===== src/rtl/mem_wb_stage.sv =====
// MEM/WB pipeline register with load alignment/extension and write-back data select.
// Optional retire counter on wb_instret when WB_INSTRET_EN is defined.
module mem_wb_stage #(
  parameter int unsigned XLEN      = 32,
  parameter int unsigned INSTRET_W = 64
) (
  input  logic                 clk,
  input  logic                 rst,
  input  logic                 stall,
  input  logic                 flush,
  input  logic                 mem_valid,
  input  logic [XLEN-1:0]      mem_pc,
  input  logic [XLEN-1:0]      mem_alu_data,
  input  logic [XLEN-1:0]      mem_ld_raw,
  input  logic [2:0]           mem_funct3,
  input  logic [4:0]           mem_rd_addr,
  input  logic [1:0]           mem_wb_sel,
  input  logic                 mem_rd_wren,
  output logic                 wb_valid,
  output logic [XLEN-1:0]      wb_pc,
  output logic [4:0]           wb_rd_addr,
  output logic [XLEN-1:0]      wb_rd_data,
  output logic                 wb_rd_wren
`ifdef WB_INSTRET_EN
  ,
  output logic [INSTRET_W-1:0] wb_instret
`endif
);

  logic            r_valid;
  logic [XLEN-1:0] r_pc;
  logic [XLEN-1:0] r_alu;
  logic [XLEN-1:0] r_ld;
  logic [2:0]      r_funct3;
  logic [4:0]      r_rd_addr;
  logic [1:0]      r_wb_sel;
  logic            r_wren;

  // Flush wins over stall so a held instruction can be discarded.
  always_ff @(posedge clk or posedge rst) begin
    if (rst) begin
      r_valid   <= 1'b0;
      r_pc      <= '0;
      r_alu     <= '0;
      r_ld      <= '0;
      r_funct3  <= '0;
      r_rd_addr <= '0;
      r_wb_sel  <= '0;
      r_wren    <= 1'b0;
    end else if (flush) begin
      r_valid   <= 1'b0;
      r_pc      <= '0;
      r_alu     <= '0;
      r_ld      <= '0;
      r_funct3  <= '0;
      r_rd_addr <= '0;
      r_wb_sel  <= '0;
      r_wren    <= 1'b0;
    end else if (!stall) begin
      r_valid   <= mem_valid;
      r_pc      <= mem_pc;
      r_alu     <= mem_alu_data;
      r_ld      <= mem_ld_raw;
      r_funct3  <= mem_funct3;
      r_rd_addr <= mem_rd_addr;
      r_wb_sel  <= mem_wb_sel;
      r_wren    <= mem_rd_wren & mem_valid & (mem_rd_addr != 5'd0);
    end
  end

  logic [XLEN-1:0] w_ld_shift;
  logic [7:0]      w_byte;
  logic [15:0]     w_half;
  logic [XLEN-1:0] w_ld_ext;

  always_comb begin
    w_ld_shift = r_ld >> {r_alu[1:0], 3'b000};
    w_byte     = w_ld_shift[7:0];
    // Halfword offset bit 0 is ignored; misalignment is trapped elsewhere.
    w_half     = r_alu[1] ? r_ld[31:16] : r_ld[15:0];
    case (r_funct3)
      3'b000:  w_ld_ext = {{(XLEN-8){w_byte[7]}}, w_byte};
      3'b100:  w_ld_ext = {{(XLEN-8){1'b0}}, w_byte};
      3'b001:  w_ld_ext = {{(XLEN-16){w_half[15]}}, w_half};
      3'b101:  w_ld_ext = {{(XLEN-16){1'b0}}, w_half};
      default: w_ld_ext = r_ld;
    endcase
  end

  always_comb begin
    case (r_wb_sel)
      2'b00:   wb_rd_data = r_alu;
      2'b01:   wb_rd_data = w_ld_ext;
      2'b10:   wb_rd_data = r_pc + XLEN'(4);
      default: wb_rd_data = '0;
    endcase
  end

  assign wb_valid   = r_valid;
  assign wb_pc      = r_pc;
  assign wb_rd_addr = r_rd_addr;
  assign wb_rd_wren = r_wren;

`ifdef WB_INSTRET_EN
  logic [INSTRET_W-1:0] r_instret;

  // Counts on departure from WB, so a held instruction is counted once.
  always_ff @(posedge clk or posedge rst) begin
    if (rst) begin
      r_instret <= '0;
    end else if (r_valid && !stall) begin
      r_instret <= r_instret + INSTRET_W'(1);
    end
  end

  assign wb_instret = r_instret;
`endif

endmodule

===== config.mk =====
export PLATFORM = asap7
export DESIGN_NAME = mem_wb_stage
export DESIGN_NICKNAME = d
export VERILOG_FILES = /design/src/rtl/mem_wb_stage.sv
export SDC_FILE = /design/constraint.sdc
export NUM_CORES = 1
export LEC_CHECK = 0
export BUFFER_PORTS_ARGS = -buffer_cell BUFx2_ASAP7_75t_R
export CAP_MARGIN = 10
export CORE_MARGIN = 1
export CORE_UTILIZATION = 45
export CORNER = BC
export CTS_CLUSTER_DIAMETER = 50
export CTS_CLUSTER_SIZE = 8
export DETAILED_ROUTE_END_ITERATION = 12
export GPL_TIMING_DRIVEN = 0
export PLACE_DENSITY = 0.67
export SLEW_MARGIN = 20
export SYNTH_ARGS = -nofsm -noshare
export SYNTH_HDL_FRONTEND = slang
export SYNTH_SLANG_ARGS = --single-unit

===== constraint.sdc =====
# times in ps, capacitances in fF
create_clock -name clk -period 320 [get_ports clk]
set_input_delay 32 -clock clk [delete_from_list [all_inputs] [get_ports clk]]
set_output_delay 32 -clock clk [all_outputs]
set_load 3 [all_outputs]

==> reports/metrics.csv, run 1 <==
stage,metric,value,unit
run_status,outcome,"finished, final reports clean",
yosys,async set-reset flop share out of synthesis,100,%
finish,# fillers,1373,
timing,slew margin rel.,71.9,%
yosys,synth cell count leaders,"205 x AND2x2, 131 x AO21x1, 108 x DFFASRHQNx1",
setup_path,CP arrival,282,ps
floorplanning,Die Area,293,um2
cts,TritonCTS Buffers,9,
yosys,Compound-Gate Fraction of Synth Area,21.6,%
yosys,Ys Warns,1,
yosys,simple-gate share of the synthesized area,28.9,%
yosys,"Seq/Total Area, Yosys",39.9,%
setup_path,cell count of the worst reg-to-reg path,6,
floorplanning,Die H,17.1,um
yosys,Netlist cell types,33,
yosys,adder-cell share of the synthesized area,0,%
detailed_routing,drc violations,0,
yosys,Yosys top cell area share,39.9,%
yosys,Syn Inst Count,818,
power_and_ir_drop,PwrDens,7770,nW/um2
cts,H-tree depth,3,
placed_design,Detail Placement HPWL,2.28,mm
min_path,hold crit path type,in2async,
power_and_ir_drop,LEAKAGE,0.0688,uW
timing,Hold WS,0.900,ps
detailed_routing,routed via count,8697,
yosys,Avg Synthesized Cell Area,0.126,um2
detailed_routing,M2 WL,1.09,mm
detailed_routing,vias per cell,6.85,
yosys,largest family of logic cells by synthesized area,simple AND/OR/NAND/NOR gates,
placed_design,placed insts,1218,
setup_path,CP required,288,ps
power_and_ir_drop,Comb power frac,35.5,%
finish,Syn-to-layout area delta,25.5,%
cts,"CTS clk-pin slew, worst paths",26,ps
timing,Final setup viols,0,
placed_design,input/output buffers,181,
detailed_routing,Pre-Repair DR Iteration Count,4,
yosys,Post-synth top flop,DFFASRHQNx1,
timing,Max Clock Skew,0,ps
finish,ANT cells,0,
power_and_ir_drop,sw frac,38.3,%
timing,RSZ-0062 raised after global routing,yes,
cts,CTS Root Cell,BUFx4,
timing,fin crit period,314,ps
yosys,Yosys reg bits,108,
yosys,most common cell in the netlist,AND2x2,
finish,multi-input logic area,53.5,um2
timing,Hold Fails Final Rpt,0,
timing,worst-margin pin slew,89.8,ps
detailed_routing,M3 wire length,1.38,mm
yosys,Mapped Area,103,um2
global_routing,pin count of the biggest net entering global routing,47,
floorplanning,die width,17.1,um
cts,clock sink total,108,
detailed_routing,"antenna viol nets, final",0,
floorplanning,floorplan row count,55,
finish,final std cells w/o fill,1269,
detailed_routing,WL M4,344,um
floorplanning,IO Count,183,
yosys,largest cells by area after synthesis,"DFFASRHQNx1 40%, AND2x2 17%, AO21x1 11%",
cts,TritonCTS clock tree,done,
global_routing,GRT Util Overall,11.8,%
detailed_routing,uppermost routed layer,M5,
power_and_ir_drop,sequential power share,38.1,%
setup_path,critical path class,reg2out,
finish,share of layout cells above drive strength 1,46.9,%
job,Max Cap Violations,0,
global_routing,first-pass GRT wire length,4.34,mm
power_and_ir_drop,switching power of the nets,384,uW
setup_path,worst-path maximum fanout,5,
setup_path,flop2flop setup slack,144,ps
finish,sequential cell area,40.9,um2
global_routing,vias in the first global route,7917,
timing,period utilization,98.2,%
cts,Clock Path Buffers,2,
power_and_ir_drop,overall power,1000,uW
finish,# nets final,1267,
timing,Peak Freq,3.18,GHz
setup_path,element type at the critical path end,output pin,
power_and_ir_drop,worst vdd ir,0.00278,V
setup_path,Startpoint Class,flop,
placed_design,Final Wtd Congestion,0.585,
floorplanning,core area,224,um2
power_and_ir_drop,clock power share,26.4,%
yosys,post-synthesis xor/xnor area fraction,1.60,%
cts,clock latency on the worst-skew pair,50,ps
power_and_ir_drop,P_int,618,uW
yosys,"area leader, netlist",DFFASRHQNx1,
floorplanning,Starting Density,45.9,%
detailed_routing,WL final,2.92,mm
detailed_routing,Initial DRC Count,177,
timing,pins over their slew limit,0,
global_routing,total gr overflow,0,
detailed_routing,wire per inst,2.30,um
## critical path, cell delays in order, from the launching register on
cell         delay (ps)
DFFASRHQNx1          53
OR5x1                46
OR3x2                36
OR3x1                30
XNOR2x1              18
AO32x1               25
BUFx2                19
## cell usage in the layout (no fill, tap or decap)
cell type and instances:
BUFx2 259, AND2x2 205, AO21x1 131, DFFASRHQNx1 108, TIEHIx1 108, INVx1 91
NOR2x1 39, OR3x1 27, NAND2x1 26, AO32x1 20, BUFx3 14, OR2x2 13
OA211x2 11, AO22x1 11, AOI21x1 9, AO221x1 9, BUFx4 9, OAI21x1 8
OA21x2 8, OR4x1 7, XNOR2x2 6, AND3x1 6, OR5x1 5, OAI22x1 5
XNOR2x1 3, INVx3 3, OR3x2 2, OA22x2 2, OR3x4 2, AO222x2 2
INVx4 2, BUFx16f 2, BUFx6f 1, NOR3x1 1, AOI221x1 1, OR4x2 1
XOR2x2 1, CKINVDCx6p67 1
## per-stage QoR
step	util (%)	setup slack [ps]	area (um2)	setup TNS (ps)
after floorplan	-	83.1	107	0
after global placement	55.3	10.6	124	0
after detailed placement	55.6	51.3	124	0
after CTS	56.7	2.05	127	0
after global routing	57.6	-0.253	129	-0.253
final	57.6	5.75	129	0
## area by class of cell
cell class                 count  area share [%]
inverter                      92            3.14
buffer                        54            3.13
timing repair buffer         221            13.0
clock buffer                  10           0.769
tie                          108            3.66
multi-input combinational    561            41.5
sequential                   108            31.8
tap                          110            2.49
clock inverter                 5           0.520
## worst paths after layout
kind                                start             end
max in group asynchronous             rst        wb_pc[3]
min reg2reg                      r_alu[6]        r_alu[6]
max                              wb_pc[4]  wb_rd_data[31]
min                                   rst        r_ld[29]
max reg2reg                      r_alu[1]        r_alu[1]
min in group clk           mem_ld_raw[18]        r_ld[18]
## sequential cells by signal (all words and copies together) (netlist names)
signal / cells
r_alu: 32
r_funct3: 3
r_ld: 32
r_wb_sel: 2
wb_pc: 32
wb_rd_addr: 5
wb_rd_wren: 1
wb_valid: 1
## kinds of logic after synthesis
family,count (synthesis)
compound gates,217
xor+xnor,10
other cells,1
flops,108
simple gates,334
buf+inv,148
## routing by layer
layer | global-route usage, % | up-vias
M1 | - | 3249
M2 | 29.0 | 4676
M3 | 22.7 | 667
M4 | 3.07 | 105
M5 | 3.43 | 0
M6 | 0 | 0
M7 | 0 | -
## power by group through the flow
stage               clock network, uW  registers [uW]  logic (uW)
finish                            265             382         356
global route                      279             384         371
CTS                               266             382         347
detailed placement                  0             394         341
global placement                    0             396         337
floorplan                           0             392         246
## repair_timing
| action | 4_1_cts | 5_1_grt |
|---|---|---|
| setup endpoints to repair | 2 | 8 |
| hold endpoints to repair | 29 | 25 |
| setup buffers | 7 | 5 |
| resized for setup | 0 | 2 |
| hold buffers | 1 | 25 |
| pin swaps | 1 | 3 |
(Power assumes the default switching activity.)
==> run 2: changes to the inputs <==
Settings changed: CTS_BUF_LIST set to BUFx8_ASAP7_75t_R.
==> run 2 against run 1 <==
  * Non-clock buffer count is 33 lower
  * Die area is the same
  * Critical path depth is the same
  * Total power rose by 5.4%
  * Via count fell by 2.3%
  * Worst setup slack better by 2.4 ps
  * Count of clock-buffer cells in the layout down 1
  * Sequential share of layout area grew 0.48 points
  * Core utilization is 0.85 points lower
  * Largest power group unchanged
==> reports/metrics.csv, run 2 (synthesis results as in run 1) <==
stage,metric,value,unit
timing,RSZ-0062 raised after global routing,yes,
timing,Max Clock Skew,0,ps
cts,"CTS clk-pin slew, worst paths",16,ps
finish,"commonest non-fill, non-tap cell in the layout",BUFx2,
floorplanning,IO Count,183,
floorplanning,Die H,17.1,um
cts,clock sink total,108,
floorplanning,Die Area,293,um2
floorplanning,floorplan row count,55,
timing,Hold Fails Final Rpt,0,
detailed_routing,drc violations,0,
setup_path,critical path class,reg2out,
setup_path,CP required,288,ps
cts,H-tree depth,3,
power_and_ir_drop,LEAKAGE,0.0674,uW
cts,Clock Path Buffers,2,
global_routing,first-pass GRT wire length,4.31,mm
global_routing,GRT Util Overall,11.8,%
floorplanning,core area,224,um2
timing,fin crit period,312,ps
finish,ANT cells,0,
cts,TritonCTS Buffers,9,
setup_path,CP arrival,280,ps
floorplanning,die width,17.1,um
placed_design,Final Wtd Congestion,0.585,
timing,pins over their slew limit,0,
detailed_routing,WL final,2.88,mm
timing,setup slack after layout,8.17,ps
cts,clock latency on the worst-skew pair,43,ps
global_routing,pin count of the biggest net entering global routing,47,
setup_path,Startpoint Class,flop,
power_and_ir_drop,PwrDens,8310,nW/um2
finish,# nets final,1234,
placed_design,Detail Placement HPWL,2.28,mm
detailed_routing,Initial DRC Count,187,
floorplanning,Starting Density,45.9,%
setup_path,worst r2r src,r_alu[1],
detailed_routing,vias per cell,6.88,
timing,Peak Freq,3.21,GHz
global_routing,vias in the first global route,7852,
finish,post-route cell area,127,um2
cts,CTS Root Cell,BUFx8,
timing,slew margin rel.,68.2,%
setup_path,element type at the critical path end,output pin,
setup_path,crit path from,wb_pc[2],
finish,Syn-to-layout area delta,23.7,%
setup_path,worst-path maximum fanout,6,
detailed_routing,routed via count,8501,
timing,worst-margin pin slew,102,ps
placed_design,input/output buffers,181,
global_routing,total gr overflow,0,
run_status,outcome,"finished, final reports clean",
detailed_routing,Pre-Repair DR Iteration Count,4,
finish,share of layout cells above drive strength 1,45.3,%
power_and_ir_drop,worst vdd ir,0.00290,V
job,Max Cap Violations,0,
timing,Final setup viols,0,
detailed_routing,wire per inst,2.33,um
placed_design,placed standard-cell area,124,um2
placed_design,DP Worst Slack,51.3,ps
min_path,hold crit path type,in2async,
cts,TritonCTS clock tree,done,
timing,period utilization,97.4,%
detailed_routing,"antenna viol nets, final",0,
finish,most frequent cells in the layout,"234 x BUFx2, 205 x AND2x2, 131 x AO21x1",
[run 2: changes by cell type in the layout (fill, tap and decap cells not counted), sizes merged]
| cell | previous run | this run |
|---|---|---|
| INV | 96 | 97 |
| BUF | 285 | 251 |
[run 2: stage by stage]
step / setup TNS, ps / util (%) / cells / total power (uW) / hold WS, ps
after floorplan: 0 / - / 925 / 638 / 46.0
after global placement: 0 / 55.3 / 1216 / 733 / 54.0
after detailed placement: 0 / 55.6 / 1218 / 736 / 48.4
after CTS: 0 / 56.7 / 1233 / 1060 / 1.03
after global routing: -0.160 / 56.8 / 1236 / 1090 / 7.57
final: 0 / 56.8 / 1236 / 1060 / 10.1
[run 2: routing by layer]
metal	routed length (um)	global-route usage (%)
M2	1100	28.8
M6	0	0
M4	341	3.12
M7	0	0
M3	1330	22.4
M5	105	3.51
[run 2: final timing paths]
| path | slack (ps) | depth (start not counted) | endpoint |
|---|---|---|---|
| setup / recovery | 8 | 6 | wb_rd_data[31] |
| hold / removal | 10 | 3 | r_ld[29] |
| setup reg to reg | 138 | 6 | r_alu[1] |
| hold reg to reg | 57 | 2 | r_alu[6] |
| max in group asynchronous | 228 | 4 | r_alu[10] |
| min in group clk | 10 | 3 | wb_pc[27] |
[run 2: layout make-up]
class | count | area, um2
plain buffers | 55 | 4.11
clock buffers | 9 | 1.57
clock inverters | 6 | 0.714
fillers | 1392 | 96.7
inverters | 92 | 4.05
multi-input cells | 561 | 53.5
flip-flops and latches | 108 | 40.9
well taps | 110 | 3.21
tie cells | 108 | 4.72
repair buffers | 187 | 14.2
[run 2: worst max-delay path, cell delays in order, from the launching register on]
cell         delay, ps
DFFASRHQNx1         57
OR5x1               49
OR3x2               36
OR3x1               30
XNOR2x1             17
AO32x1              25
BUFx2               19
[run 2: what timing repair did]
item                       CTS  global route
hold buffers                 0             1
gates resized for setup      0             1
setup buffers                0             3
setup endpoints to repair    0             2
hold endpoints to repair     0             1
[run 2: where the power goes]
part / internal (uW) / switching [uW]
clock: 139 / 187
combinational: 167 / 177
sequential: 362 / 23.9
total: 669 / 387
